This design was run with a modified .lib file in place of the original IHP SG13G2 PDK's. Gate delays, capacitances and power were changed (see the excerpt below), so these are not the results of the original IHP SG13G2. The PDK's .lef, .gds and wire RC files are unchanged.

**src/rtl/cpu_beat_sequencer_if.sv**
```systemverilog
// cpu_beat_sequencer_if: handshake, instruction-flag and phase/beat bundle of the beat sequencer
interface cpu_beat_sequencer_if #(parameter int CNT_W = 32);
  logic halt, done_in;
  logic ins_ADD, ins_SUB, ins_SW, ins_LW, ins_ADDI, ins_LUI, ins_JAL;
  logic Mif, Mex, T1, T2, T3, T4;
  logic retire, ill_ins, halted, bus_timeout;
  logic [CNT_W-1:0] instr_cnt;
  modport master (
    output halt, done_in, ins_ADD, ins_SUB, ins_SW, ins_LW, ins_ADDI, ins_LUI, ins_JAL,
    input Mif, Mex, T1, T2, T3, T4, retire, ill_ins, halted, bus_timeout, instr_cnt
  );
  modport slave (
    input halt, done_in, ins_ADD, ins_SUB, ins_SW, ins_LW, ins_ADDI, ins_LUI, ins_JAL,
    output Mif, Mex, T1, T2, T3, T4, retire, ill_ins, halted, bus_timeout, instr_cnt
  );
endinterface

```
**src/rtl/cpu_beat_sequencer.sv**
```systemverilog
// cpu_beat_sequencer: Mif/Mex phase and T-beat generator with halt, watchdog and retire counting
module cpu_beat_sequencer #(
  parameter int TIMEOUT_CYCLES = 255,
  parameter int CNT_W = 32
) (
  input logic clk,
  input logic rst,
  cpu_beat_sequencer_if.slave bus
);
  typedef enum logic [2:0] {IDLE, IF_T1, IF_T2, EX_T1, EX_T2, EX_T3, FAULT} state_t;
  state_t state, next;
  logic [15:0] wcnt;
  logic [CNT_W-1:0] cnt;
  logic timeout;
  logic mem, alu, wait_beat, expire, fin;
  assign mem = bus.ins_SW | bus.ins_LW;
  assign alu = bus.ins_ADD | bus.ins_SUB | bus.ins_ADDI | bus.ins_LUI | bus.ins_JAL;
  assign wait_beat = state == IF_T2 || state == EX_T3;
  assign expire = wait_beat && !bus.done_in && wcnt == 16'(TIMEOUT_CYCLES - 1);
  // MEM instructions ignore done in EX_T1; only ALU/ILL finish there
  assign fin = bus.done_in && (state == EX_T3 || (state == EX_T1 && !mem));
  always_comb begin
    next = state;
    case (state)
      IDLE:    next = bus.halt ? IDLE : IF_T1;
      IF_T1:   next = IF_T2;
      IF_T2:   next = bus.done_in ? EX_T1 : expire ? FAULT : IF_T2;
      EX_T1:   next = mem ? EX_T2 : fin ? (bus.halt ? IDLE : IF_T1) : EX_T1;
      EX_T2:   next = EX_T3;
      EX_T3:   next = fin ? (bus.halt ? IDLE : IF_T1) : expire ? FAULT : EX_T3;
      default: next = FAULT;
    endcase
  end
  always_ff @(posedge clk) begin
    if (rst) begin
      state   <= IDLE;
      wcnt    <= '0;
      timeout <= 1'b0;
      cnt     <= '0;
    end else begin
      state   <= next;
      wcnt    <= (wait_beat && next == state) ? wcnt + 16'd1 : 16'd0;
      timeout <= timeout | expire;
      cnt     <= cnt + CNT_W'(fin);
    end
  end
  assign bus.Mif = state == IF_T1 || state == IF_T2;
  assign bus.Mex = state == EX_T1 || state == EX_T2 || state == EX_T3;
  assign bus.T1 = state == IF_T1 || state == EX_T1;
  assign bus.T2 = state == IF_T2 || state == EX_T2;
  assign bus.T3 = state == EX_T3;
  assign bus.T4 = 1'b0;
  assign bus.retire = fin;
  assign bus.ill_ins = state == EX_T1 && !mem && !alu;
  assign bus.halted = state == IDLE || state == FAULT;
  assign bus.bus_timeout = timeout;
  assign bus.instr_cnt = cnt;
endmodule
```
**src/flat_wrapper.sv**
```systemverilog
// flat-port wrapper written by rule: the top's interface ports become plain ports
module cpu_beat_sequencer_flat 
#(
  parameter int TIMEOUT_CYCLES = 255,
  parameter int CNT_W = 32
)
  (clk, rst, bus_halt, bus_done_in, bus_ins_ADD, bus_ins_SUB, bus_ins_SW, bus_ins_LW, bus_ins_ADDI, bus_ins_LUI, bus_ins_JAL, bus_Mif, bus_Mex, bus_T1, bus_T2, bus_T3, bus_T4, bus_retire, bus_ill_ins, bus_halted, bus_bus_timeout, bus_instr_cnt);
  cpu_beat_sequencer_if #(.CNT_W(CNT_W)) bus_i ();
  input logic clk;
  input logic rst;
  input wire logic [$bits(bus_i.halt)-1:0] bus_halt;
  input wire logic [$bits(bus_i.done_in)-1:0] bus_done_in;
  input wire logic [$bits(bus_i.ins_ADD)-1:0] bus_ins_ADD;
  input wire logic [$bits(bus_i.ins_SUB)-1:0] bus_ins_SUB;
  input wire logic [$bits(bus_i.ins_SW)-1:0] bus_ins_SW;
  input wire logic [$bits(bus_i.ins_LW)-1:0] bus_ins_LW;
  input wire logic [$bits(bus_i.ins_ADDI)-1:0] bus_ins_ADDI;
  input wire logic [$bits(bus_i.ins_LUI)-1:0] bus_ins_LUI;
  input wire logic [$bits(bus_i.ins_JAL)-1:0] bus_ins_JAL;
  output wire logic [$bits(bus_i.Mif)-1:0] bus_Mif;
  output wire logic [$bits(bus_i.Mex)-1:0] bus_Mex;
  output wire logic [$bits(bus_i.T1)-1:0] bus_T1;
  output wire logic [$bits(bus_i.T2)-1:0] bus_T2;
  output wire logic [$bits(bus_i.T3)-1:0] bus_T3;
  output wire logic [$bits(bus_i.T4)-1:0] bus_T4;
  output wire logic [$bits(bus_i.retire)-1:0] bus_retire;
  output wire logic [$bits(bus_i.ill_ins)-1:0] bus_ill_ins;
  output wire logic [$bits(bus_i.halted)-1:0] bus_halted;
  output wire logic [$bits(bus_i.bus_timeout)-1:0] bus_bus_timeout;
  output wire logic [$bits(bus_i.instr_cnt)-1:0] bus_instr_cnt;
  assign bus_i.halt = bus_halt;
  assign bus_i.done_in = bus_done_in;
  assign bus_i.ins_ADD = bus_ins_ADD;
  assign bus_i.ins_SUB = bus_ins_SUB;
  assign bus_i.ins_SW = bus_ins_SW;
  assign bus_i.ins_LW = bus_ins_LW;
  assign bus_i.ins_ADDI = bus_ins_ADDI;
  assign bus_i.ins_LUI = bus_ins_LUI;
  assign bus_i.ins_JAL = bus_ins_JAL;
  assign bus_Mif = bus_i.Mif;
  assign bus_Mex = bus_i.Mex;
  assign bus_T1 = bus_i.T1;
  assign bus_T2 = bus_i.T2;
  assign bus_T3 = bus_i.T3;
  assign bus_T4 = bus_i.T4;
  assign bus_retire = bus_i.retire;
  assign bus_ill_ins = bus_i.ill_ins;
  assign bus_halted = bus_i.halted;
  assign bus_bus_timeout = bus_i.bus_timeout;
  assign bus_instr_cnt = bus_i.instr_cnt;
  cpu_beat_sequencer #(.TIMEOUT_CYCLES(TIMEOUT_CYCLES), .CNT_W(CNT_W)) u_core (.clk(clk), .rst(rst), .bus(bus_i));
endmodule
```
**config.mk**
```make
export PLATFORM = ihp-sg13g2
export DESIGN_NAME = cpu_beat_sequencer_flat
export DESIGN_NICKNAME = d
export VERILOG_FILES = /design/src/rtl/cpu_beat_sequencer_if.sv /design/src/rtl/cpu_beat_sequencer.sv /design/src/flat_wrapper.sv
export SDC_FILE = /design/constraint.sdc
export NUM_CORES = 1
export LEC_CHECK = 0
export BUFFER_PORTS_ARGS = -buffer_cell sg13g2_buf_2
export CAP_MARGIN = 40
export CORE_AREA = 18 18 96 137
export CTS_CLUSTER_SIZE = 6
export DETAILED_ROUTE_END_ITERATION = 12
export DIE_AREA = 0 0 114 155
export GPL_TIMING_DRIVEN = 0
export LIB_FILES = /design/modified/sg13g2_stdcell_typ_1p20V_25C.lib
export MAX_ROUTING_LAYER = Metal4
export PLACE_DENSITY_LB_ADDON = 0.12
export SLEW_MARGIN = 20
export SYNTH_ARGS = -nofsm -noshare
export SYNTH_HDL_FRONTEND = slang
export SYNTH_SLANG_ARGS = --single-unit
```
**constraint.sdc**
```tcl
create_clock -name clk -period 2.8 [get_ports clk]
set_clock_uncertainty 0.1 [all_clocks]
set_input_delay 0.14 -clock clk [delete_from_list [all_inputs] [get_ports clk]]
set_output_delay 0.14 -clock clk [all_outputs]
set_load 0.005 [all_outputs]
```
**ihp-sg13g2_excerpts/config.mk**
```make
# Excerpt of ihp-sg13g2/config.mk
# A value set with ?= is a default, which the design's own settings replace.
export DONT_USE_CELLS += \
sg13g2_lgcp_1 \
sg13g2_sighold \
sg13g2_slgcp_1 \
sg13g2_dfrbp_2
export IO_PLACER_V ?= Metal2
export IO_PLACER_H ?= Metal3
export MIN_ROUTING_LAYER    ?= Metal2
export MAX_ROUTING_LAYER    ?= Metal5
```
**ihp-sg13g2_excerpts/tech.lef**
```lef
# Excerpt of ihp-sg13g2/lef/sg13g2_tech.lef
LAYER Metal2
  TYPE ROUTING ;
  DIRECTION VERTICAL ;
  PITCH 0.48 ;
  WIDTH 0.20 ;
END Metal2
LAYER Metal3
  TYPE ROUTING ;
  DIRECTION HORIZONTAL ;
  PITCH 0.42 ;
  WIDTH 0.20 ;
END Metal3
LAYER Metal4
  TYPE ROUTING ;
  DIRECTION VERTICAL ;
  PITCH 0.48 ;
  WIDTH 0.20 ;
END Metal4
LAYER Metal5
  TYPE ROUTING ;
  DIRECTION HORIZONTAL ;
  PITCH 0.42 ;
  WIDTH 0.20 ;
END Metal5
# Excerpt of ihp-sg13g2/lef/sg13g2_stdcell.lef
SITE CoreSite
  CLASS CORE ;
  SIZE 0.48 BY 3.78 ;
END CoreSite
```
**ihp-sg13g2_excerpts/setRC.tcl**
```tcl
# Excerpt of ihp-sg13g2/setRC.tcl
# Resistance in kohm and capacitance in pF, per um of wire. Final timing uses extracted values instead.
set_layer_rc -layer Metal2 -resistance 2.53519E-03 -capacitance 1.69121E-04
set_layer_rc -layer Metal3 -resistance 1.54329E-03 -capacitance 1.82832E-04
set_layer_rc -layer Metal4 -resistance 6.31424E-04 -capacitance 1.66454E-04
set_layer_rc -layer Metal5 -resistance 6.84051E-04 -capacitance 8.57431E-05
set_wire_rc -signal -resistance 2.07259E-03 -capacitance 1.73072E-04
set_wire_rc -clock -resistance 2.48603E-03 -capacitance 1.44812E-04
```
**ihp-sg13g2_excerpts/modified/cells.lib**
```liberty
/* Modified .lib (not the original IHP SG13G2 values) */
/* An excerpt, not the whole library; the values are the modified ones that the flow read. It holds,
   for a selection of cell families, the type with the most instances after synthesis. It also
   covers part of the worst setup path after layout. Some of that path's arcs have their delay
   table, with only the index points near the path's slews and loads. Further tables are examples,
   with their first few index points only. Everything else is left out. */
/* /design/modified/sg13g2_stdcell_typ_1p20V_25C.lib (modified) */
library (sg13g2_stdcell_typ_1p20V_25C) {
  delay_model : table_lookup;
  capacitive_load_unit (1,pf);
  leakage_power_unit : "1pW";
  time_unit : "1ns";
  voltage_unit : "1V";
  nom_voltage : 1.2;
  power_lut_template (POWER_7x7ds1) {
    variable_1 : input_transition_time;
    variable_2 : total_output_net_capacitance;
  }
  lu_table_template (TIMING_DELAY_7x7ds1) {
    variable_1 : input_net_transition;
    variable_2 : total_output_net_capacitance;
  }
  power_lut_template (passive_POWER_7x1ds1) {
    variable_1 : input_transition_time;
  }
  cell (sg13g2_a21oi_1) {
    area : 9.072;
    cell_leakage_power : 152.254;
    pin (Y) {
      direction : "output";
      function : "!((A1*A2)+B1)";
    }
    pin (A1) {
      direction : "input";
      capacitance : 0.00210974;
    }
    pin (A2) {
      direction : "input";
      capacitance : 0.00213464;
    }
    pin (B1) {
      direction : "input";
      capacitance : 0.0020148;
    }
  }
  cell (sg13g2_a21oi_2) {
    area : 14.5152;
    pin (Y) {
      direction : "output";
      function : "!((A1*A2)+B1)";
      timing () {
        related_pin : "A2";
        timing_sense : negative_unate;
        timing_type : combinational;
        cell_rise (TIMING_DELAY_7x7ds1) {
          index_1 ("0.0186, 0.0966, 0.174");
          index_2 ("0.001, 0.0468, 0.078");
          values ( \
            "0.0596646, 0.217296, 0.322982", \
            "0.0919019, 0.256062, 0.361896", \
            "0.110606, 0.288628, 0.395545" \
          );
        }
      }
    }
    pin (A1) {
      direction : "input";
      capacitance : 0.00406913;
    }
    pin (A2) {
      direction : "input";
      capacitance : 0.0042562;
    }
    pin (B1) {
      direction : "input";
      capacitance : 0.00394808;
    }
  }
  cell (sg13g2_and4_1) {
    area : 14.5152;
    cell_leakage_power : 217.23;
    pin (X) {
      direction : "output";
      function : "(A*B*C*D)";
      timing () {
        related_pin : "A";
        timing_sense : positive_unate;
        timing_type : combinational;
        cell_rise (TIMING_DELAY_7x7ds1) {
          index_1 ("0.0186, 0.0966");
          index_2 ("0.001, 0.0234, 0.039");
          values ( \
            "0.0864751, 0.149454, 0.184086", \
            "0.109334, 0.172834, 0.207404" \
          );
        }
      }
    }
    pin (A) {
      direction : "input";
      capacitance : 0.00180103;
    }
    pin (B) {
      direction : "input";
      capacitance : 0.0018968;
    }
    pin (C) {
      direction : "input";
      capacitance : 0.0018933;
    }
    pin (D) {
      direction : "input";
      capacitance : 0.00189935;
    }
  }
  cell (sg13g2_buf_1) {
    area : 7.2576;
    cell_leakage_power : 169.888;
    pin (X) {
      direction : "output";
      function : "A";
      timing () {
        related_pin : "A";
        timing_sense : positive_unate;
        timing_type : combinational;
        cell_fall (TIMING_DELAY_7x7ds1) {
          index_1 ("0.0186, 0.0966");
          index_2 ("0.0234, 0.039, 0.0648");
          values ( \
            "0.132706, 0.175612, 0.246207", \
            "0.174827, 0.217815, 0.288466" \
          );
        }
      }
    }
    pin (A) {
      direction : "input";
      capacitance : 0.00233129;
    }
  }
  cell (sg13g2_buf_8) {
    area : 23.5872;
    pin (X) {
      direction : "output";
      function : "A";
      timing () {
        related_pin : "A";
        timing_sense : positive_unate;
        timing_type : combinational;
        cell_fall (TIMING_DELAY_7x7ds1) {
          index_1 ("0.0186, 0.0966");
          index_2 ("0.001, 0.1872, 0.312");
          values ( \
            "0.0775402, 0.158158, 0.202091", \
            "0.123244, 0.20535, 0.249357" \
          );
        }
      }
    }
    pin (A) {
      direction : "input";
      capacitance : 0.00882275;
    }
  }
  cell (sg13g2_dfrbpq_1) {
    area : 48.9888;
    cell_leakage_power : 622.83;
    pin (Q) {
      direction : "output";
      function : "IQ";
      timing () {
        related_pin : "CLK";
        timing_sense : non_unate;
        timing_type : rising_edge;
        cell_fall (TIMING_DELAY_7x7ds1) {
          index_1 ("0.0186, 0.0966");
          index_2 ("0.001, 0.0234");
          values ( \
            "0.205199, 0.278127", \
            "0.255219, 0.328314" \
          );
        }
      }
    }
    pin (CLK) {
      direction : "input";
      capacitance : 0.00252041;
      internal_power () {
        rise_power (passive_POWER_7x1ds1) {
          index_1 ("0.0186, 0.0966, 0.174");
          values ( \
            "0.00983165, 0.00948784, 0.00951134" \
          );
        }
      }
    }
    pin (D) {
      direction : "input";
      capacitance : 0.00129185;
    }
    pin (RESET_B) {
      direction : "input";
      capacitance : 0.00462886;
    }
    ff (IQ,IQN) {
      clear : "RESET_B'";
      clocked_on : "CLK";
      next_state : "D";
    }
  }
  cell (sg13g2_inv_1) {
    area : 5.4432;
    cell_leakage_power : 93.2447;
    pin (Y) {
      direction : "output";
      function : "!(A)";
      timing () {
        related_pin : "A";
        timing_sense : negative_unate;
        timing_type : combinational;
        cell_rise (TIMING_DELAY_7x7ds1) {
          index_1 ("0.0186, 0.0966");
          index_2 ("0.001, 0.0234, 0.039");
          values ( \
            "0.0257059, 0.106121, 0.160171", \
            "0.0497917, 0.159224, 0.215427" \
          );
        }
      }
    }
    pin (A) {
      direction : "input";
      capacitance : 0.00194987;
    }
  }
  cell (sg13g2_mux2_1) {
    area : 18.144;
    cell_leakage_power : 411.386;
    pin (X) {
      direction : "output";
      function : "(!S*A0)+(S*A1)";
      timing () {
        related_pin : "A0";
        timing_sense : positive_unate;
        timing_type : combinational;
        cell_rise (TIMING_DELAY_7x7ds1) {
          index_1 ("0.0186, 0.0966");
          index_2 ("0.001, 0.0234, 0.039");
          values ( \
            "0.068431, 0.1296, 0.168049", \
            "0.0991918, 0.160649, 0.199182" \
          );
        }
      }
    }
    pin (A0) {
      direction : "input";
      capacitance : 0.00247469;
    }
    pin (A1) {
      direction : "input";
      capacitance : 0.0025673;
    }
    pin (S) {
      direction : "input";
      capacitance : 0.00449478;
    }
  }
  cell (sg13g2_nand2_1) {
    area : 7.2576;
    cell_leakage_power : 96.6823;
    pin (Y) {
      direction : "output";
      function : "!(A*B)";
    }
    pin (A) {
      direction : "input";
      capacitance : 0.00253962;
    }
    pin (B) {
      direction : "input";
      capacitance : 0.00262075;
    }
  }
  cell (sg13g2_nand4_1) {
    area : 10.8864;
    pin (Y) {
      direction : "output";
      function : "!(A*B*C*D)";
      timing () {
        related_pin : "A";
        timing_sense : negative_unate;
        timing_type : combinational;
        cell_fall (TIMING_DELAY_7x7ds1) {
          index_1 ("0.0966, 0.174");
          index_2 ("0.001, 0.0234");
          values ( \
            "0.087448, 0.282976", \
            "0.106788, 0.317882" \
          );
        }
      }
    }
    pin (A) {
      direction : "input";
      capacitance : 0.00252651;
    }
    pin (B) {
      direction : "input";
      capacitance : 0.0026491;
    }
    pin (C) {
      direction : "input";
      capacitance : 0.00266558;
    }
    pin (D) {
      direction : "input";
      capacitance : 0.00263942;
    }
  }
  cell (sg13g2_nor2_1) {
    area : 7.2576;
    cell_leakage_power : 119.41;
    pin (Y) {
      direction : "output";
      function : "!(A+B)";
      timing () {
        related_pin : "A";
        timing_sense : negative_unate;
        timing_type : combinational;
        cell_rise (TIMING_DELAY_7x7ds1) {
          index_1 ("0.0186, 0.0966, 0.174");
          index_2 ("0.001, 0.0234, 0.039");
          values ( \
            "0.0423674, 0.174646, 0.265323", \
            "0.0662667, 0.20608, 0.297062", \
            "0.0792527, 0.233508, 0.32565" \
          );
        }
      }
      internal_power () {
        related_pin : "B";
        rise_power (POWER_7x7ds1) {
          index_1 ("0.0186, 0.0966");
          index_2 ("0.001, 0.0234, 0.039");
          values ( \
            "0.00208262, 0.00247215, 0.00247449", \
            "0.00200484, 0.002236, 0.00226911" \
          );
        }
      }
    }
    pin (A) {
      direction : "input";
      capacitance : 0.0022197;
    }
    pin (B) {
      direction : "input";
      capacitance : 0.00213091;
    }
  }
  cell (sg13g2_o21ai_1) {
    area : 9.072;
    cell_leakage_power : 143.103;
    pin (Y) {
      direction : "output";
      function : "!((A1+A2)*B1)";
      timing () {
        related_pin : "A2";
        timing_sense : negative_unate;
        timing_type : combinational;
        cell_rise (TIMING_DELAY_7x7ds1) {
          index_1 ("0.0186, 0.0966");
          index_2 ("0.001, 0.0234");
          values ( \
            "0.0532203, 0.196891", \
            "0.0799866, 0.229313" \
          );
        }
      }
    }
    pin (A1) {
      direction : "input";
      capacitance : 0.00313554;
    }
    pin (A2) {
      direction : "input";
      capacitance : 0.00310676;
    }
    pin (B1) {
      direction : "input";
      capacitance : 0.00298496;
    }
  }
  cell (sg13g2_or3_1) {
    area : 12.7008;
    cell_leakage_power : 141.431;
    pin (X) {
      direction : "output";
      function : "(A+B+C)";
      timing () {
        related_pin : "B";
        timing_sense : positive_unate;
        timing_type : combinational;
        cell_fall (TIMING_DELAY_7x7ds1) {
          index_1 ("0.0966, 0.174");
          index_2 ("0.001, 0.0234");
          values ( \
            "0.167211, 0.247734", \
            "0.189571, 0.271786" \
          );
        }
      }
    }
    pin (A) {
      direction : "input";
      capacitance : 0.00254235;
    }
    pin (B) {
      direction : "input";
      capacitance : 0.00247708;
    }
    pin (C) {
      direction : "input";
      capacitance : 0.00235502;
    }
  }
  cell (sg13g2_tiehi) {
    area : 7.2576;
    cell_leakage_power : 70.26;
    pin (L_HI) {
      direction : "output";
      function : "1";
    }
  }
  cell (sg13g2_xnor2_1) {
    area : 14.5152;
    cell_leakage_power : 218.139;
    pin (Y) {
      direction : "output";
      function : "!(A^B)";
      timing () {
        related_pin : "A";
        timing_sense : non_unate;
        timing_type : combinational;
        cell_rise (TIMING_DELAY_7x7ds1) {
          index_1 ("0.0186, 0.0966");
          index_2 ("0.001, 0.0234");
          values ( \
            "0.0592917, 0.203192", \
            "0.0893122, 0.238255" \
          );
        }
      }
      internal_power () {
        related_pin : "B";
        rise_power (POWER_7x7ds1) {
          index_1 ("0.0186, 0.0966");
          index_2 ("0.001, 0.0234, 0.039");
          values ( \
            "0.00485234, 0.00483218, 0.00472209", \
            "0.00464666, 0.00474282, 0.00471945" \
          );
        }
      }
    }
    pin (A) {
      direction : "input";
      capacitance : 0.00483474;
    }
    pin (B) {
      direction : "input";
      capacitance : 0.00437595;
    }
  }
}
```
# results with the modified .lib
# --- Cells and area after synthesis, for the excerpt's cell types ---
synth_cell_usage:
  columns: ["cell_type", "n", "area_um2"]
  rows:
  - ["dfrbpq_1", 52, 2547.4]
  - ["nor2_1", 42, 304.8]
  - ["nand2_1", 22, 159.7]
  - ["a21oi_1", 19, 172.4]
  - ["o21ai_1", 19, 172.4]
  - ["xnor2_1", 15, 217.7]
  - ["or3_1", 15, 190.5]
  - ["nand4_1", 14, 152.4]
  - ["inv_1", 10, 54.4]
  - ["buf_1", 7, 50.8]
  - ["mux2_1", 5, 90.7]
  - ["a21oi_2", 2, 29.0]
  - ["and4_1", 2, 29.0]
  - ["buf_8", 1, 23.6]
  - ["tiehi", 1, 7.3]
  - ["other types (18)", 78, 887.2]
  - ["total", 304, 5089.4]

# --- Cell delays on the worst setup path of the routed design ---
# Loads are pin plus wire capacitance. Wire resistance can move a delay away from a plain table lookup.
layout_path_start:
  path_kind: "reg2reg"
  launch_clock_arrival_ns: 0.3030
layout_path_arcs:
  columns: ["cell_type", "pins", "edge_in_out", "wire_delay_in_ns", "input_slew_ns", "fanout", "load_cap_pF", "arc_delay_ns"]
  rows:
  - ["dfrbpq_1", "CLK->Q", "rise->fall", 0.0000, 0.0627, 2, 0.0069, 0.2528]
  - ["buf_1", "A->X", "fall->fall", 0.0001, 0.0405, 8, 0.0291, 0.1598]
  - ["nand2b_1", "A_N->Y", "fall->fall", 0.0005, 0.1179, 3, 0.0098, 0.1454]
  - ["o21ai_1", "A2->Y", "fall->rise", 0.0001, 0.0878, 1, 0.0064, 0.1130]
  - ["buf_2", "A->X", "rise->rise", 0.0001, 0.0948, 3, 0.0166, 0.1436]
  - ["buf_1", "A->X", "rise->rise", 0.0003, 0.0569, 8, 0.0276, 0.1766]
  - ["nand4_1", "A->Y", "rise->fall", 0.0003, 0.1457, 1, 0.0049, 0.1356]
  - ["buf_4", "A->X", "fall->fall", 0.0000, 0.1119, 6, 0.0335, 0.1570]
  - ["buf_8", "A->X", "fall->fall", 0.0003, 0.0509, 3, 0.0114, 0.1010]
  - ["buf_1", "A->X", "fall->fall", 0.0000, 0.0258, 8, 0.0405, 0.1833]
  - ["or3_1", "B->X", "fall->fall", 0.0006, 0.1600, 1, 0.0065, 0.2057]
  - ["a21oi_2", "A2->Y", "fall->rise", 0.0001, 0.0479, 1, 0.0028, 0.0781]
layout_capture:
  t_arrival_ns: 2.1572
  required_ns: 2.8374
  path_slack_ns: 0.6802

# results with the modified .lib
==> implementation parameters <==
Parameter                              Value

Cells and area
  Synthesis-to-finish area growth ... 21.4%
  Proportion of layout cells with a drive suffix above 1 ... 17.6%
  NumNets Final ... 440
  Total inserted antenna cells ... 0
  Share of the core filled with cells in the final layout ... 67.8%

Die
  Taps Inserted ... 0
  Full die area ... 17700 um2
  Initial cell density of the core ... 55.9%
  FP Rows ... 31
  Number of top-level pins ... 53
  Core region area ... 9110 um2
  Die Y-Extent ... 155 um
  Die width ... 114 um

STA
  Total negative slack ... 0 ns
  Max-fanout violation count ... 0
  Setup repair after global routing missed its margin ... false
  Headroom to the max-slew limit ... 87.1%
  Max-slew violation total from the final report ... 0
  Worst Max-Slew Pin Slew ... 0.325 ns
  Final Hold Fails ... 0
  Worst path setup slack after routing ... 0.680 ns
  Setup violators final ... 0
  Max Clk Rate ... 472 MHz
  Final cycle utilization of the critical path ... 75.7%
  Minimum clock period after layout ... 2.12 ns

Power and ir drop
  Combinational share of power ... 4.7%
  Cell internal power dissipation ... 0.00102 W
  Proportion of power drawn by the clock network ... 21.4%
  Power density over the cells ... 196 nW/um2
  Net switching fraction of the power ... 15.8%
  Standby leakage power ... 257 nW
  Reported net switching power ... 0.000192 W
  Maximum ir drop on the vdd rail ... 2360 uV
  Proportion of power drawn by flip-flops and latches ... 73.9%

Synth
  Distinct cell type count after synthesis ... 33
  Top-area cell type share of the netlist area ... 50.1%
  Post-synthesis share of cell area spent on xor and xnor gates ... 8.56%
  Mean area per synthesized cell ... 16.7 um2
  Top_reg_cell synth ... sg13g2_dfrbpq_1
  Cell type with the largest total area after synthesis ... sg13g2_dfrbpq_1
  Register bit count reported by yosys ... 52
  Synth Instances ... 304
  Register area share after synthesis ... 50.1%
  Multiplexer area fraction after synthesis ... 1.78%
  Number of warning messages in the yosys log ... 1
  Cell types with the largest area share after synthesis ... sg13g2_dfrbpq_1 (50%), sg13g2_nor2_1 (6.0%), sg13g2_xnor2_1 (4.3%)
  Area of the mapped netlist ... 5090 um2
  Area fraction in compound gates after synthesis ... 8.88%
  Main combinational cell family by area after synthesis ... simple AND/OR/NAND/NOR gates
  Post-synthesis share of cell area spent on and, or, nand and nor gates ... 26.8%

Critical path
  Register-to-register setup slack ... 0.68 ns
  Worst endpoint data arrival time ... 2.16 ns
  Data required time at the worst endpoint ... 2.84 ns
  Largest fanout on the critical path ... 8
  Sort of element at the end of the critical path ... flop
  Kind of critical path ... reg -> reg
  Nature of the critical path startpoint ... flop

Placed design
  Post-Place Setup Slack ... 0.718 ns
  Port buffer count ... 51
  Final RePlAce weighted congestion ... 0.559
  DP Wirelength ... 7210 um

Global route
  Tot GR Track Use ... 10.2%
  Global Route Metal3 Usage ... 9.26%
  Pin count of the biggest net entering global routing ... 9
  Layer with the highest usage after global routing ... Metal2
  Wire length of the first global-routing pass ... 14600 um
  Overflow left after global routing ... 0
  Number of antenna violations at the first check in global routing ... 0
  Global Route Metal4 Usage ... 0%
  Global-route Metal2 utilization ... 21.7%
  Vias in the first global route ... 2319

CTS
  Clock tree root buffer cell ... sg13g2_buf_4
  Post_cts resized ... 0
  Clock transition at the registers of the reported paths ... 0.06 ns
  TritonCTS Buffers ... 9
  Number of buffers between clock root and the deepest sink ... 2
  CTS Hold Bufs ... 0
  TritonCTS clock tree ... built
  Buffer count from post-CTS setup fixing ... 0
  H-tree levels ... 3
  Clock sink count ... 52
  Worst skew pair latency ... 0.30 ns

Outcome
  Status ... finished clean

Flow run
  Maxcap violations ... 0

Routing
  Ratio of routed vias to standard cells ... 5.45
  DR DRC count ... 0
  1st-iter DRT viols ... 150
  Number of optimization iterations in the first detailed-route pass ... 4
  Number of antenna-violating nets in the routed design ... 0
  Total wire length after detailed routing ... 9050 um
  Vias post-DR ... 2347
  DR WL/cell ... 21.0 um

Hold path
  Path class of the lowest-slack min-delay path ... in -> reg
==> cells by family (layout without fill, tap and decap cells) <==
family / Yosys count / in the layout
compound gates: 46 / 46
simple gates: 146 / 146
flops: 52 / 52
mux: 5 / 5
other cells: 2 / 53
xor+xnor: 30 / 30
buf+inv: 23 / 99
==> cells in the final DEF, fill, tap and decap left out <==
cell | Yosys | layout
sg13g2_buf_2 | 3 | 58
sg13g2_dfrbpq_1 | 52 | 52
sg13g2_tiehi | 1 | 52
sg13g2_nor2_1 | 42 | 42
sg13g2_nand2_1 | 22 | 22
sg13g2_a21oi_1 | 19 | 19
sg13g2_buf_1 | 7 | 19
sg13g2_o21ai_1 | 19 | 19
sg13g2_xnor2_1 | 15 | 15
sg13g2_or3_1 | 15 | 15
sg13g2_xor2_1 | 15 | 15
sg13g2_nand4_1 | 14 | 14
sg13g2_nand3_1 | 13 | 13
sg13g2_buf_4 | 2 | 11
sg13g2_inv_1 | 10 | 10
sg13g2_nor4_1 | 10 | 10
sg13g2_nor2b_1 | 6 | 6
sg13g2_nor3_1 | 6 | 6
sg13g2_mux2_1 | 5 | 5
sg13g2_nand2b_1 | 4 | 4
sg13g2_a21o_1 | 3 | 3
sg13g2_nand2_2 | 2 | 2
sg13g2_or2_1 | 2 | 2
sg13g2_and2_1 | 2 | 2
sg13g2_and3_1 | 2 | 2
sg13g2_nor4_2 | 2 | 2
sg13g2_and4_1 | 2 | 2
sg13g2_a21oi_2 | 2 | 2
sg13g2_or4_1 | 2 | 2
sg13g2_a221oi_1 | 2 | 2
sg13g2_buf_8 | 1 | 1
sg13g2_a22oi_1 | 1 | 1
sg13g2_tielo | 1 | 1
==> area by class of cell <==
| cell class | instances | area (um2) |
|---|---|---|
| Timing Repair Buffer | 63 | 550 |
| Multi-Input combinational cell | 227 | 2340 |
| Sequential cell | 52 | 2550 |
| Inverter | 10 | 54.4 |
| Fill cell | 475 | 2940 |
| Buffer | 13 | 131 |
| Clock buffer | 13 | 167 |
| Tie cell | 53 | 385 |
==> final timing paths <==
| check | start | end | depth (start not counted) |
|---|---|---|---|
| setup / recovery | u_core.state[2] | u_core.bus.instr_cnt[19] | 11 |
| hold / removal | rst | u_core.bus.instr_cnt[17] | 3 |
| setup reg to reg | u_core.state[2] | u_core.bus.instr_cnt[19] | 11 |
| hold reg to reg | u_core.bus.bus_timeout | u_core.bus.bus_timeout | 2 |
==> layer usage <==
| metal | wire length, um | vias up |
|---|---|---|
| Metal4 | 304 | 0 |
| Metal2 | 5600 | 1010 |
| Metal5 | 0 | - |
| Metal1 | - | 1297 |
| Metal3 | 3150 | 40 |
==> metrics by stage <==
stage | total power (W) | instance area (um2) | hold slack [ns] | cells
4_1_cts | 0.00122 | 6180 | 0.0497 | 431
5_1_grt | 0.00126 | 6180 | 0.0607 | 431
3_5_place_dp | 0.000969 | 6010 | 0.254 | 418
3_3_place_gp | 0.000965 | 5920 | 0.241 | 406
2_1_floorplan | 0.000943 | 5460 | 0.224 | 355
6_report | 0.00121 | 6180 | 0.0559 | 431
==> cells in the mapped netlist, types with 6 or more instances <==
| master | instances |
|---|---|
| sg13g2_a21oi_1 | 19 |
| sg13g2_buf_1 | 7 |
| sg13g2_dfrbpq_1 | 52 |
| sg13g2_inv_1 | 10 |
| sg13g2_nand2_1 | 22 |
| sg13g2_nand3_1 | 13 |
| sg13g2_nand4_1 | 14 |
| sg13g2_nor2_1 | 42 |
| sg13g2_nor2b_1 | 6 |
| sg13g2_nor3_1 | 6 |
| sg13g2_nor4_1 | 10 |
| sg13g2_o21ai_1 | 19 |
| sg13g2_or3_1 | 15 |
| sg13g2_xnor2_1 | 15 |
| sg13g2_xor2_1 | 15 |
==> critical path: stages, from the launching register on <==
cell             delay, ns
sg13g2_dfrbpq_1       0.25
sg13g2_buf_1          0.16
sg13g2_nand2b_1       0.15
sg13g2_o21ai_1        0.11
sg13g2_buf_2          0.14
sg13g2_buf_1          0.18
sg13g2_nand4_1        0.14
sg13g2_buf_4          0.16
sg13g2_buf_8          0.10
sg13g2_buf_1          0.18
sg13g2_or3_1          0.21
sg13g2_a21oi_2        0.08
==> registers in the layout (all words and copies together) (netlist names) <==
name / flops
u_core.state: 3
u_core.wcnt: 16
u_core.bus.instr_cnt: 32
u_core.bus.bus_timeout: 1
==> power by group through the flow <==
stage          sequential [W]  combinational (W)  clock, W
2_1_floorplan        0.000911          0.0000321         0
3_3_place_gp         0.000913          0.0000519         0
3_5_place_dp         0.000913          0.0000563         0
4_1_cts              0.000896          0.0000565  0.000271
5_1_grt              0.000895          0.0000658  0.000296
6_report             0.000897          0.0000565  0.000260
Note: power is estimated with default switching activity, not from simulation.
